[src/rtl/sram_arbiter_if.sv]
// Requester and SRAM pad bundle for sram_arbiter.
// The slave modport is the arbiter side; master is the requesters plus the pads.
interface sram_arbiter_if #(
    parameter int ADDR_W = 17,
    parameter int DATA_W = 16
);
    logic              rd_req;
    logic [ADDR_W-1:0] rd_addr;
    logic              rd_gnt;
    logic [DATA_W-1:0] rd_data;
    logic              rd_valid;

    logic              wr_req;
    logic [ADDR_W-1:0] wr_addr;
    logic [DATA_W-1:0] wr_data;
    logic              wr_gnt;

    logic [DATA_W-1:0] sram_dq_in;
    logic [DATA_W-1:0] sram_dq_out;
    logic [ADDR_W-1:0] sram_addr;
    logic              sram_data_output_en;
    logic              sram_cs_n;
    logic              sram_oe_n;
    logic              sram_we_n;
    logic              busy;

    modport slave (
        input  rd_req, rd_addr, wr_req, wr_addr, wr_data, sram_dq_in,
        output rd_gnt, rd_data, rd_valid, wr_gnt,
        output sram_dq_out, sram_addr, sram_data_output_en,
        output sram_cs_n, sram_oe_n, sram_we_n, busy
    );

    modport master (
        output rd_req, rd_addr, wr_req, wr_addr, wr_data, sram_dq_in,
        input  rd_gnt, rd_data, rd_valid, wr_gnt,
        input  sram_dq_out, sram_addr, sram_data_output_en,
        input  sram_cs_n, sram_oe_n, sram_we_n, busy
    );
endinterface

[src/rtl/sram_arbiter.sv]
// Per-word arbiter sharing one SRAM port between a read stream and a write stream.
// Reads pipeline one word per cycle; writes take a setup/strobe/hold sequence.
module sram_arbiter #(
    parameter int ADDR_W    = 17,
    parameter int DATA_W    = 16,
    parameter int MAX_BURST = 8
) (
    input  logic           clk,
    input  logic           reset,
    sram_arbiter_if.slave  bus
);
    localparam int              BW      = $clog2(MAX_BURST + 1);
    localparam logic [BW-1:0]   MAX_CNT = BW'(MAX_BURST);

    typedef enum logic [2:0] {IDLE, READ, W1, W2, W3} state_e;

    state_e            state_q, state_d;
    logic [ADDR_W-1:0] addr_q, addr_d;
    logic [DATA_W-1:0] dq_out_q, dq_out_d;
    logic [DATA_W-1:0] rd_data_q, rd_data_d;
    logic              rd_valid_q, rd_valid_d;
    logic              den_q, den_d;
    logic              cs_n_q, cs_n_d;
    logic              oe_n_q, oe_n_d;
    logic              we_n_q, we_n_d;
    logic [BW-1:0]     burst_q, burst_d;
    logic              last_wr_q, last_wr_d;

    logic can_accept;
    logic read_wins;
    logic rd_gnt;
    logic wr_gnt;

    // Grants are combinational and forced low while reset is asserted.
    always_comb begin
        can_accept = ((state_q == IDLE) || (state_q == READ)) && !reset;
        read_wins  = bus.rd_req && (!bus.wr_req || last_wr_q || (burst_q < MAX_CNT));
        rd_gnt     = can_accept && read_wins;
        wr_gnt     = can_accept && bus.wr_req && !read_wins;
    end

    always_comb begin
        state_d    = state_q;
        addr_d     = addr_q;
        dq_out_d   = dq_out_q;
        den_d      = den_q;
        cs_n_d     = cs_n_q;
        oe_n_d     = oe_n_q;
        we_n_d     = we_n_q;
        burst_d    = burst_q;
        last_wr_d  = last_wr_q;
        // Being in READ means the previous edge launched a read address.
        rd_valid_d = (state_q == READ);
        rd_data_d  = (state_q == READ) ? bus.sram_dq_in : rd_data_q;

        case (state_q)
            IDLE, READ: begin
                if (rd_gnt) begin
                    state_d   = READ;
                    addr_d    = bus.rd_addr;
                    cs_n_d    = 1'b0;
                    oe_n_d    = 1'b0;
                    den_d     = 1'b0;
                    last_wr_d = 1'b0;
                    burst_d   = (burst_q == MAX_CNT) ? burst_q : burst_q + 1'b1;
                end else if (wr_gnt) begin
                    state_d   = W1;
                    addr_d    = bus.wr_addr;
                    dq_out_d  = bus.wr_data;
                    cs_n_d    = 1'b0;
                    oe_n_d    = 1'b1;
                    den_d     = 1'b0;
                    last_wr_d = 1'b1;
                    burst_d   = '0;
                end else begin
                    state_d = IDLE;
                    cs_n_d  = 1'b1;
                    oe_n_d  = 1'b1;
                end
            end
            W1: begin
                state_d = W2;
                den_d   = 1'b1;
                we_n_d  = 1'b0;
            end
            W2: begin
                state_d = W3;
                we_n_d  = 1'b1;
            end
            W3: begin
                state_d = IDLE;
                den_d   = 1'b0;
                cs_n_d  = 1'b1;
            end
            default: begin
                state_d = IDLE;
                den_d   = 1'b0;
                cs_n_d  = 1'b1;
                oe_n_d  = 1'b1;
                we_n_d  = 1'b1;
            end
        endcase
    end

    always_ff @(posedge clk or posedge reset) begin
        if (reset) begin
            state_q    <= IDLE;
            addr_q     <= '0;
            dq_out_q   <= '0;
            rd_data_q  <= '0;
            rd_valid_q <= 1'b0;
            den_q      <= 1'b0;
            cs_n_q     <= 1'b1;
            oe_n_q     <= 1'b1;
            we_n_q     <= 1'b1;
            burst_q    <= '0;
            last_wr_q  <= 1'b1;
        end else begin
            state_q    <= state_d;
            addr_q     <= addr_d;
            dq_out_q   <= dq_out_d;
            rd_data_q  <= rd_data_d;
            rd_valid_q <= rd_valid_d;
            den_q      <= den_d;
            cs_n_q     <= cs_n_d;
            oe_n_q     <= oe_n_d;
            we_n_q     <= we_n_d;
            burst_q    <= burst_d;
            last_wr_q  <= last_wr_d;
        end
    end

    assign bus.rd_gnt              = rd_gnt;
    assign bus.wr_gnt              = wr_gnt;
    assign bus.rd_data             = rd_data_q;
    assign bus.rd_valid            = rd_valid_q;
    assign bus.sram_addr           = addr_q;
    assign bus.sram_dq_out         = dq_out_q;
    assign bus.sram_data_output_en = den_q;
    assign bus.sram_cs_n           = cs_n_q;
    assign bus.sram_oe_n           = oe_n_q;
    assign bus.sram_we_n           = we_n_q;
    assign bus.busy                = (state_q != IDLE);
endmodule

[src/flat_wrapper.sv]
// flat-port wrapper written by rule: the top's interface ports become plain ports
module sram_arbiter_flat 
#(
    parameter int ADDR_W    = 17,
    parameter int DATA_W    = 16,
    parameter int MAX_BURST = 8
)
  (clk, reset, bus_rd_req, bus_rd_addr, bus_wr_req, bus_wr_addr, bus_wr_data, bus_sram_dq_in, bus_rd_gnt, bus_rd_data, bus_rd_valid, bus_wr_gnt, bus_sram_dq_out, bus_sram_addr, bus_sram_data_output_en, bus_sram_cs_n, bus_sram_oe_n, bus_sram_we_n, bus_busy);
  sram_arbiter_if #(.ADDR_W(ADDR_W), .DATA_W(DATA_W)) bus_i ();
  input  logic clk;
  input  logic reset;
  input wire logic [$bits(bus_i.rd_req)-1:0] bus_rd_req;
  input wire logic [$bits(bus_i.rd_addr)-1:0] bus_rd_addr;
  input wire logic [$bits(bus_i.wr_req)-1:0] bus_wr_req;
  input wire logic [$bits(bus_i.wr_addr)-1:0] bus_wr_addr;
  input wire logic [$bits(bus_i.wr_data)-1:0] bus_wr_data;
  input wire logic [$bits(bus_i.sram_dq_in)-1:0] bus_sram_dq_in;
  output wire logic [$bits(bus_i.rd_gnt)-1:0] bus_rd_gnt;
  output wire logic [$bits(bus_i.rd_data)-1:0] bus_rd_data;
  output wire logic [$bits(bus_i.rd_valid)-1:0] bus_rd_valid;
  output wire logic [$bits(bus_i.wr_gnt)-1:0] bus_wr_gnt;
  output wire logic [$bits(bus_i.sram_dq_out)-1:0] bus_sram_dq_out;
  output wire logic [$bits(bus_i.sram_addr)-1:0] bus_sram_addr;
  output wire logic [$bits(bus_i.sram_data_output_en)-1:0] bus_sram_data_output_en;
  output wire logic [$bits(bus_i.sram_cs_n)-1:0] bus_sram_cs_n;
  output wire logic [$bits(bus_i.sram_oe_n)-1:0] bus_sram_oe_n;
  output wire logic [$bits(bus_i.sram_we_n)-1:0] bus_sram_we_n;
  output wire logic [$bits(bus_i.busy)-1:0] bus_busy;
  assign bus_i.rd_req = bus_rd_req;
  assign bus_i.rd_addr = bus_rd_addr;
  assign bus_i.wr_req = bus_wr_req;
  assign bus_i.wr_addr = bus_wr_addr;
  assign bus_i.wr_data = bus_wr_data;
  assign bus_i.sram_dq_in = bus_sram_dq_in;
  assign bus_rd_gnt = bus_i.rd_gnt;
  assign bus_rd_data = bus_i.rd_data;
  assign bus_rd_valid = bus_i.rd_valid;
  assign bus_wr_gnt = bus_i.wr_gnt;
  assign bus_sram_dq_out = bus_i.sram_dq_out;
  assign bus_sram_addr = bus_i.sram_addr;
  assign bus_sram_data_output_en = bus_i.sram_data_output_en;
  assign bus_sram_cs_n = bus_i.sram_cs_n;
  assign bus_sram_oe_n = bus_i.sram_oe_n;
  assign bus_sram_we_n = bus_i.sram_we_n;
  assign bus_busy = bus_i.busy;
  sram_arbiter #(.ADDR_W(ADDR_W), .DATA_W(DATA_W), .MAX_BURST(MAX_BURST)) u_core (.clk(clk), .reset(reset), .bus(bus_i));
endmodule
[config.mk]
export PLATFORM = ihp-sg13g2
export DESIGN_NAME = sram_arbiter_flat
export DESIGN_NICKNAME = d
export VERILOG_FILES = /design/src/rtl/sram_arbiter_if.sv /design/src/rtl/sram_arbiter.sv /design/src/flat_wrapper.sv
export SDC_FILE = /design/constraint.sdc
export NUM_CORES = 1
export LEC_CHECK = 0
export BUFFER_PORTS_ARGS = -buffer_cell sg13g2_buf_1
export CAP_MARGIN = 5
export CORE_UTILIZATION = 35
export DETAILED_ROUTE_END_ITERATION = 8
export PLACE_DENSITY = 0.73
export SYNTH_ARGS = -nofsm -noshare
export SYNTH_HDL_FRONTEND = slang
export SYNTH_SLANG_ARGS = --single-unit
export TNS_END_PERCENT = 50
[constraint.sdc]
create_clock -name clk -period 3.7 [get_ports clk]
set_clock_uncertainty 0.05 [all_clocks]
set_input_delay 0.37 -clock clk [delete_from_list [all_inputs] [get_ports clk]]
set_output_delay 0.37 -clock clk [all_outputs]
set_load 0.005 [all_outputs]
==> impl_metrics.json, run 1 <==
{
  "status": "complete, but fails checks",
  "violations": "fanout limit",
  "cts_setup_buffers": 0,
  "crit_chain": "nor3_2 -> nand3_1 -> inv_1 -> buf_1",
  "grt_pass1_wl_mm": 15.0,
  "drive_gt1_frac": 0.0575,
  "synth_compound_area_frac": 0.103,
  "power.internal_uw": 1950,
  "synthMuxAreaShare": 0.128,
  "cts_buffer_depth": 2,
  "period_minus_slack_ns": 1.62,
  "yosysSeqAreaShare": 0.647,
  "synth_fp_nets": 280,
  "endpoint_kind": "output port",
  "maxSlewViolCount": 0,
  "synth_flop_cell": "dfrbpq_1",
  "hold-path-cell-count": 2,
  "routed_wl_mm": 9.91,
  "syn-instance-count": 210,
  "drc": 0,
  "ir_drop_v": 0.00514,
  "worst_ep_arrival_time_ns": 1.20,
  "insertion_delay_ns": 0.33,
  "area_growth_pct": 28.5,
  "yosysTopAreaCell": "dfrbpq_1",
  "synth.most_common_cell": "dfrbpq_1",
  "fanout_violations": 1,
  "place_area_mm2": 0.00563,
  "htreeDepth": 4,
  "gp_congestion": 0.572,
  "slowest_delay_ns": 0.26,
  "power_frac_clock": 0.205,
  "r2r-end": "u_core.bus.sram_dq_out[6]$_DFFE_PP0P_",
  "start_kind": "register",
  "fp.dieH_um": 151,
  "coreArea_mm2": 0.0131,
  "wire_per_inst_um": 27.2,
  "rsz0062_at_grt": "no",
  "critPathBufInv": 2,
  "ff2ff_setup_slack_ns": 2.37,
  "cts_hold_buf": 0,
  "worstPathRequired_ns": 3.28,
  "synth_xor_area_frac": 0.00309,
  "p_per_area_mw_per_mm2": 411,
  "num_rows": 30,
  "hpwl_mm": 8.16,
  "yosysTopAreaCellShare": 0.647,
  "hold_viol_final": 0,
  "setup_viol": 0,
  "cts_tree": "done",
  "gr-total-overflow": 0,
  "grt_max_degree": 17,
  "die_x_um": 151,
  "post-route-util": 0.462,
  "syn_area_mm2": 0.00470,
  "ant_nets": 0,
  "synthTopCellsByCount": "dfrbpq_1, mux2_1, o21ai_1, nand2_1, a22oi_1",
  "ys_ff_latch": 62,
  "drt_iter0_markers": 50,
  "hp-start": "bus_sram_dq_in[1]",
  "p_seq_frac": 0.583,
  "ys_types": 25,
  "p_leak_uw": 0.477,
  "portBuffers": 126,
  "cap_violations": 0,
  "avgSynthCellArea_um2": 22.4,
  "p_sw_uw": 536,
  "drt-pass1-iter-count": 4,
  "comb_power_share": 0.213,
  "final_nets": 435,
  "io-pin-count": 127,
  "viasPerCell": 5.44,
  "synth_area_leaders": "dfrbpq_1, mux2_1, o21ai_1",
  "r2r_cells": 6,
  "cts.sink_count": 62,
  "fmax_ghz": 0.617,
  "hp-class": "input pin to register",
  "clkSlewWorstSetupHoldPaths_ns": 0.03,
  "die-area_mm2": 0.0227,
  "cts_resized": 0,
  "synthSimpleGateAreaFrac": 0.0800,
  "holdPathEnd": "u_core.bus.rd_data[1]$_DFFE_PP0P_",
  "fin_crit_sh": 0.438,
  "vias": 1987,
  "grt_pass1_vias": 2167,
  "path_class": "register to output port",
  "n_fill_cell": 761,
  "hold_ws_ns": 0.180,
  "initial_core_util": 0.359,
  "track_usage": 0.0612,
  "cpLargestDelayFamily": "simple AND/OR/NAND/NOR gates",
  "rr_startpoint": "u_core.burst_q[3]$_DFFE_PP0P_",
  "yosysWarnings": 1,
  "total_power_uw": 2480,
  "max_slew_margin": 0.828,
  "taps": 0,
  "num_antenna_cells": 0,
  "slowest_stage": "nand3_1",
  "worstPathMaxFanout": 6,
  "worstMarginPinSlew_ns": 0.430,
  "clock-root-buffer": "buf_4",
  "cts_buffers": 17,
  "p_sw_frac": 0.216,
  "synth_comb_area_leader": "multiplexers",
  "final_area_mm2": 0.00603,
  "antenna_found_initial": 0,
  "fin_tns_setup_ns": 0
}
==> layer usage <==
layer   part of all wire  vias up  track usage  routed length, um
Metal5                 0        -            0                  0
Metal4            0.0034        0            0                 34
Metal3              0.44       10       0.0974               4400
Metal2              0.55      881        0.153               5480
Metal1                 -     1096            -                  -
==> power groups by stage <==
stage / sequential (uW) / clock (uW) / combinational [uW]
after floorplan: 1450 / 0 / 293
after global placement: 1450 / 0 / 533
after detailed placement: 1460 / 0 / 546
after CTS: 1450 / 521 / 547
after global routing: 1480 / 551 / 600
final: 1450 / 508 / 528
==> how the worst max path moves through the flow <==
| stage | from | endpoint | depth (start not counted) |
|---|---|---|---|
| finish | u_core.state_q[1]$_DFF_PP0_ | bus_rd_gnt | 4 |
| floorplan | reset | u_core.bus.sram_addr[5]$_DFFE_PP0P_ | 5 |
| CTS | u_core.state_q[1]$_DFF_PP0_ | bus_rd_gnt | 4 |
| global placement | reset | u_core.bus.rd_data[8]$_DFFE_PP0P_ | 6 |
| detailed placement | reset | u_core.bus.rd_data[7]$_DFFE_PP0P_ | 6 |
| global route | u_core.state_q[1]$_DFF_PP0_ | bus_rd_gnt | 4 |
==> stage by stage <==
step                cells  worst slack, ns
global route          365             1.94
CTS                   365             2.05
floorplan             210             1.68
detailed placement    346             1.97
global placement      346             2.01
finish                365             2.08
==> layout by cell type, fill, tap and decap left out <==
| master | count |
|---|---|
| nand3_1 | 4 |
| a21oi_2 | 1 |
| buf_1 | 147 |
| nand3b_1 | 1 |
| nor2b_1 | 2 |
| dfrbpq_1 | 62 |
| o21ai_1 | 25 |
| nand2b_1 | 3 |
| nand4_1 | 1 |
| nand2_2 | 2 |
| nor3_2 | 1 |
| buf_4 | 1 |
| a22oi_1 | 17 |
| or3_1 | 1 |
| mux2_1 | 33 |
| a221oi_1 | 1 |
| a21o_1 | 2 |
| and2_1 | 1 |
| xor2_1 | 1 |
| buf_8 | 16 |
| nand2_1 | 23 |
| nor2_1 | 6 |
| a21oi_1 | 2 |
| inv_1 | 12 |
==> cells by family after synthesis <==
family | after synthesis
flip-flops | 62
AO/OA/AOI/OAI | 48
AND/OR/NAND/NOR | 45
multiplexers | 33
buffers and inverters | 21
XOR/XNOR | 1
==> sequential cells by signal, indices dropped and copies added, names as in the netlist, 3 cells and up <==
| name | flops |
|---|---|
| u_core.bus.sram_dq_out | 16 |
| u_core.bus.rd_data | 16 |
| u_core.burst_q | 4 |
| u_core.bus.sram_addr | 17 |
| u_core.state_q | 3 |
==> area by class of cell <==
type / count / area, um2 / share of cell area
Timing Repair Buffer: 147 / 1070 / 0.177
Clock inverter: 2 / 10.9 / 0.00180
Inverter: 10 / 54.4 / 0.00902
Sequential cell: 62 / 3040 / 0.503
Clock buffer: 17 / 392 / 0.0649
Multi-Input combinational cell: 127 / 1470 / 0.244
No activity file was read; power rests on OpenSTA's default activity.
==> run 2: changes to the inputs <==
clock period = 1.55 ns   (was 3.7 ns; I/O delays follow)
==> run 2 against run 1 <==
Net effect: the flow still finishes with violations (fanout limit); first-iteration DRC count grew to 2.7 times the previous value; final area is 18% higher; routed wire length up 14%; critical path depth rose by 2; clock power rose by 140%; combinational power grew to 2.7 times the previous value; register-to-register slack worse by 2.3 ns; critical endpoint is now u_core.bus.sram_addr[1]$_DFFE_PP0P_; count of clock-buffer cells in the layout is the same; non-clock buffer count increased by 67.
==> impl_metrics.json, run 2 (synthesis results as in run 1) <==
{
  "antenna_found_initial": 0,
  "largest_reg_flops": 17,
  "hp-class": "input pin to register",
  "gp_congestion": 0.572,
  "layout_common_cells": "buf_1, dlygate4sd3_1, dfrbpq_1, mux2_1, o21ai_1",
  "hpwl_mm": 8.25,
  "crit_chain": "nand3_1 -> and2_1 -> buf_1 -> a22oi_1 -> dlygate4sd3_1 -> o21ai_1",
  "grt_max_degree": 17,
  "cts.sink_count": 62,
  "num_rows": 30,
  "drt_iter0_markers": 137,
  "clkSlewWorstSetupHoldPaths_ns": 0.03,
  "slowest_stage": "dlygate4sd3_1",
  "endpoint_kind": "register",
  "cts_tree": "done",
  "hold_viol_final": 0,
  "rsz0062_at_grt": "no",
  "ant_nets": 0,
  "wire_per_inst_um": 26.1,
  "clock-root-buffer": "buf_4",
  "total_power_uw": 6080,
  "fanout_violations": 1,
  "hold_ws_ns": 0.00742,
  "start_kind": "register",
  "fmax_ghz": 0.690,
  "cts_buffer_depth": 2,
  "worstPathRequired_ns": 1.71,
  "n_fill_cell": 671,
  "worstPathMaxFanout": 8,
  "grt_pass1_wl_mm": 16.7,
  "violations": "fanout limit",
  "fin_tns_setup_ns": 0,
  "status": "complete, but fails checks",
  "initial_core_util": 0.359,
  "drc": 0,
  "period_minus_slack_ns": 1.45,
  "p_per_area_mw_per_mm2": 857,
  "final_common_cell": "buf_1",
  "fp.dieH_um": 151,
  "routed_wl_mm": 11.3,
  "routed-wl-metal4_um": 106,
  "drt-pass1-iter-count": 4,
  "grt_pass1_vias": 2396,
  "path_class": "register to register",
  "vias": 2280,
  "p_leak_uw": 0.437,
  "maxSlewViolCount": 0,
  "htreeDepth": 4,
  "drive_gt1_frac": 0.0556,
  "max_slew_margin": 0.848,
  "io-pin-count": 127,
  "ir_drop_v": 0.00918,
  "cts_buffers": 17,
  "cap_violations": 0,
  "top_layer_used": "Metal4",
  "wl_metal2_mm": 6.68,
  "viasPerCell": 5.28,
  "insertion_delay_ns": 0.33,
  "fin_crit_sh": 0.935,
  "area_growth_pct": 51.1,
  "coreArea_mm2": 0.0131,
  "worst_ep_arrival_time_ns": 1.61,
  "die-area_mm2": 0.0227,
  "slowest_delay_ns": 0.40,
  "final_nets": 502,
  "taps": 0,
  "num_antenna_cells": 0,
  "setup_viol": 0,
  "die_x_um": 151,
  "gr-total-overflow": 0,
  "worstMarginPinSlew_ns": 0.380,
  "track_usage": 0.0677,
  "wl_metal3_mm": 4.48,
  "portBuffers": 126
}
-- run 2: cell types whose count changed in the layout (fill, tap and decap cells not counted), sizes merged --
cell,delta
dlygate4sd3,+62
buf,+5
-- run 2: stage by stage --
stage          std cells  setup slack, ns  area (um2)  utilization
6_report             432            0.101        7090        0.543
5_1_grt              432          0.00754        7090        0.543
4_1_cts              429           0.0594        7060        0.541
3_5_place_dp         348            0.385        5650        0.432
3_3_place_gp         348            0.418        5650        0.432
2_1_floorplan        210            0.257        4700            -
-- run 2: cell type report --
type / count / area (um2) / share of cell area
flip-flops and latches: 62 / 3040 / 0.428
repair buffers: 214 / 2120 / 0.299
multi-input cells: 127 / 1470 / 0.208
clock buffers: 17 / 392 / 0.0552
inverters: 10 / 56.2 / 0.00793
clock inverters: 2 / 10.9 / 0.00153
-- run 2: worst paths after layout --
| check | from | to | slack, ns | depth (start not counted) |
|---|---|---|---|---|
| setup / recovery | u_core.burst_q[3]$_DFFE_PP0P_ | u_core.bus.sram_addr[1]$_DFFE_PP0P_ | 0.10 | 6 |
| setup reg to reg | u_core.burst_q[3]$_DFFE_PP0P_ | u_core.bus.sram_addr[1]$_DFFE_PP0P_ | 0.10 | 6 |
| min in group asynchronous | reset | u_core.bus.sram_dq_out[2]$_DFFE_PP0P_ | 0.08 | 2 |
| hold / removal | bus_wr_addr[16] | u_core.bus.sram_addr[16]$_DFFE_PP0P_ | 0.007 | 3 |
| hold reg to reg | u_core.bus.sram_addr[9]$_DFFE_PP0P_ | u_core.bus.sram_addr[9]$_DFFE_PP0P_ | 0.23 | 2 |
| max in group asynchronous | reset | u_core.bus.sram_addr[12]$_DFFE_PP0P_ | 0.90 | 4 |
-- run 2: critical path, delay by kind of cell, from the launching register on --
family / cells / cell delay (ns)
AO/OA/AOI/OAI: 2 / 0.16
AND/OR/NAND/NOR: 2 / 0.31
flip-flops: 1 / 0.24
buffers and inverters: 2 / 0.55
-- run 2: power by group --
part	total (uW)	internal (uW)	switching [uW]
registers	3460	3200	262
clock network	1210	779	433
logic	1400	774	630
-- run 2: repair_timing --
item,4_1_cts,5_1_grt
setup buffers,0,3
hold endpoints to repair,49,0
setup endpoints to repair,0,2
gates resized for setup,0,1
hold buffers,62,0
-- run 2: metal layers --
| metal | vias up | GRT usage |
|---|---|---|
| Metal1 | 1237 | - |
| Metal2 | 1015 | 0.181 |
| Metal3 | 28 | 0.0993 |
| Metal4 | 0 | 0 |
| Metal5 | - | 0 |
==> run 3: changes to the inputs <==
CELL_PAD_IN_SITES_DETAIL_PLACEMENT = 0   (was not set)
CELL_PAD_IN_SITES_GLOBAL_PLACEMENT = 2   (was not set)
CORE_UTILIZATION = 31   (was 35)
PLACE_DENSITY = 0.91   (was 0.73)
==> run 3 against run 2 <==
Net effect: via count increased by 0.39%; critical path type unchanged; hold slack improved by 0.019 ns; highest routed layer unchanged; final area increased by 0.90%; sequential share of layout area decreased by 0.38 points; largest power group unchanged; the flow still finishes with violations (fanout limit).
==> impl_metrics.json, run 3 (synthesis results as in run 1) <==
{
  "taps": 0,
  "power.internal_uw": 4760,
  "io-pin-count": 127,
  "drive_gt1_frac": 0.0595,
  "fin_tns_setup_ns": 0,
  "clkSlewWorstSetupHoldPaths_ns": 0.03,
  "slowest_stage": "dlygate4sd3_1",
  "p_seq_frac": 0.571,
  "ir_drop_v": 0.00738,
  "period_minus_slack_ns": 1.44,
  "fmax_ghz": 0.695,
  "ant_nets": 0,
  "cts_buffer_depth": 2,
  "coreArea_mm2": 0.0148,
  "hpwl_mm": 8.15,
  "fp.dieH_um": 158,
  "final_nets": 507,
  "fanout_violations": 1,
  "area_growth_pct": 52.4,
  "htreeDepth": 4,
  "p_leak_uw": 0.533,
  "worstPathMaxFanout": 7,
  "endpoint_kind": "register",
  "gr-total-overflow": 0,
  "hold_ws_ns": 0.0268,
  "num_rows": 32,
  "fin_crit_sh": 0.929,
  "max_slew_margin": 0.875,
  "viasPerCell": 5.24,
  "setup_viol": 0,
  "cts_buffers": 17,
  "start_kind": "register",
  "maxSlewViolCount": 0,
  "antenna_found_initial": 0,
  "rsz0062_at_grt": "no",
  "worst_ep_arrival_time_ns": 1.59,
  "routed_wl_mm": 11.1,
  "insertion_delay_ns": 0.32,
  "die-area_mm2": 0.0250,
  "num_antenna_cells": 0,
  "final_common_cell": "buf_1",
  "wl_metal3_mm": 4.85,
  "worstMarginPinSlew_ns": 0.314,
  "initial_core_util": 0.317,
  "worstPathRequired_ns": 1.70,
  "cts.sink_count": 62,
  "largest_reg_flops": 17,
  "crit_chain": "nand3_1 -> and2_1 -> buf_1 -> a22oi_1 -> dlygate4sd3_1 -> o21ai_1",
  "status": "complete, but fails checks",
  "hold_viol_final": 0,
  "comb_power_share": 0.230,
  "grt_pass1_vias": 2460,
  "cts_tree": "done",
  "p_per_area_mw_per_mm2": 849,
  "portBuffers": 126,
  "hp-class": "input pin to register",
  "drc": 0,
  "grt_pass1_wl_mm": 17.0,
  "grt_max_degree": 17,
  "layout_common_cells": "buf_1, dlygate4sd3_1, dfrbpq_1, mux2_1, o21ai_1",
  "p_sw_frac": 0.216,
  "drt-pass1-iter-count": 4,
  "n_fill_cell": 859,
  "wl_metal2_mm": 6.10,
  "p_sw_uw": 1310,
  "power_frac_clock": 0.200,
  "vias": 2289,
  "violations": "fanout limit",
  "die_x_um": 158,
  "gp_congestion": 0.552,
  "cap_violations": 0,
  "slowest_delay_ns": 0.40,
  "drt_iter0_markers": 61,
  "track_usage": 0.0614,
  "path_class": "register to register",
  "wire_per_inst_um": 25.4,
  "total_power_uw": 6070,
  "clock-root-buffer": "buf_4",
  "routed-wl-metal4_um": 138
}
==> run 3: cell count changes in the layout (fill, tap and decap cells not counted), sizes merged <==
cell and change:
dlygate4sd3 +2, buf +3
==> run 3: power by group through the flow <==
stage | sequential [uW] | combinational (uW) | clock, uW
floorplan | 3450 | 699 | 0
CTS | 3470 | 1410 | 1250
detailed placement | 3480 | 1290 | 0
finish | 3470 | 1400 | 1210
global placement | 3470 | 1270 | 0
global route | 3530 | 1560 | 1310
==> run 3: layer usage <==
metal / global-route usage / share of wire / up-vias
Metal4: 0 / 0.012 / 0
Metal2: 0.154 / 0.55 / 1019
Metal5: 0 / 0 / -
Metal3: 0.0975 / 0.44 / 19
Metal1: - / - / 1251
==> run 3: layout make-up <==
class,instances,area [um2],area share
Clock buffer,17,392,0.0548
Timing Repair Buffer,219,2190,0.306
Sequential cell,62,3040,0.424
Multi-Input combinational cell,127,1470,0.206
Clock inverter,2,10.9,0.00152
Inverter,10,56.2,0.00786
==> run 3: what timing repair did <==
item / in CTS / in global routing
hold buffers: 63 / 1
resized for setup: 0 / 2
endpoints found under the hold margin: 48 / 1
setup buffers: 0 / 5
endpoints found under the setup margin: 0 / 5
==> run 3: critical path, delay by kind of cell (launching register included) <==
family | cells | cell delay, ns
DFF | 1 | 0.24
and+or+nand+nor | 2 | 0.31
buffers and inverters | 2 | 0.56
AOI/OAI and AO/OA | 2 | 0.16
==> run 3: worst paths after layout <==
kind / from / endpoint / slack, ns / depth (start not counted)
worst max-delay path: u_core.burst_q[3]$_DFFE_PP0P_ / u_core.bus.sram_addr[8]$_DFFE_PP0P_ / 0.11 / 6
worst min-delay path: bus_wr_addr[3] / u_core.bus.sram_addr[3]$_DFFE_PP0P_ / 0.03 / 3
worst max register to register: u_core.burst_q[3]$_DFFE_PP0P_ / u_core.bus.sram_addr[8]$_DFFE_PP0P_ / 0.11 / 6
worst min register to register: u_core.bus.sram_addr[7]$_DFFE_PP0P_ / u_core.bus.sram_addr[7]$_DFFE_PP0P_ / 0.23 / 2
max in group asynchronous: reset / u_core.bus.sram_addr[11]$_DFFE_PP0P_ / 0.72 / 5
min in group asynchronous: reset / u_core.state_q[1]$_DFF_PP0_ / 0.08 / 2
==> run 3: per-stage QoR <==
stage	instance area, um2	util	cells	setup slack, ns
6_report	7160	0.483	437	0.110
5_1_grt	7160	0.483	437	0.0165
3_3_place_gp	5660	0.382	349	0.343
4_1_cts	7090	0.479	431	0.00739
3_5_place_dp	5660	0.382	349	0.347
2_1_floorplan	4700	-	210	0.257
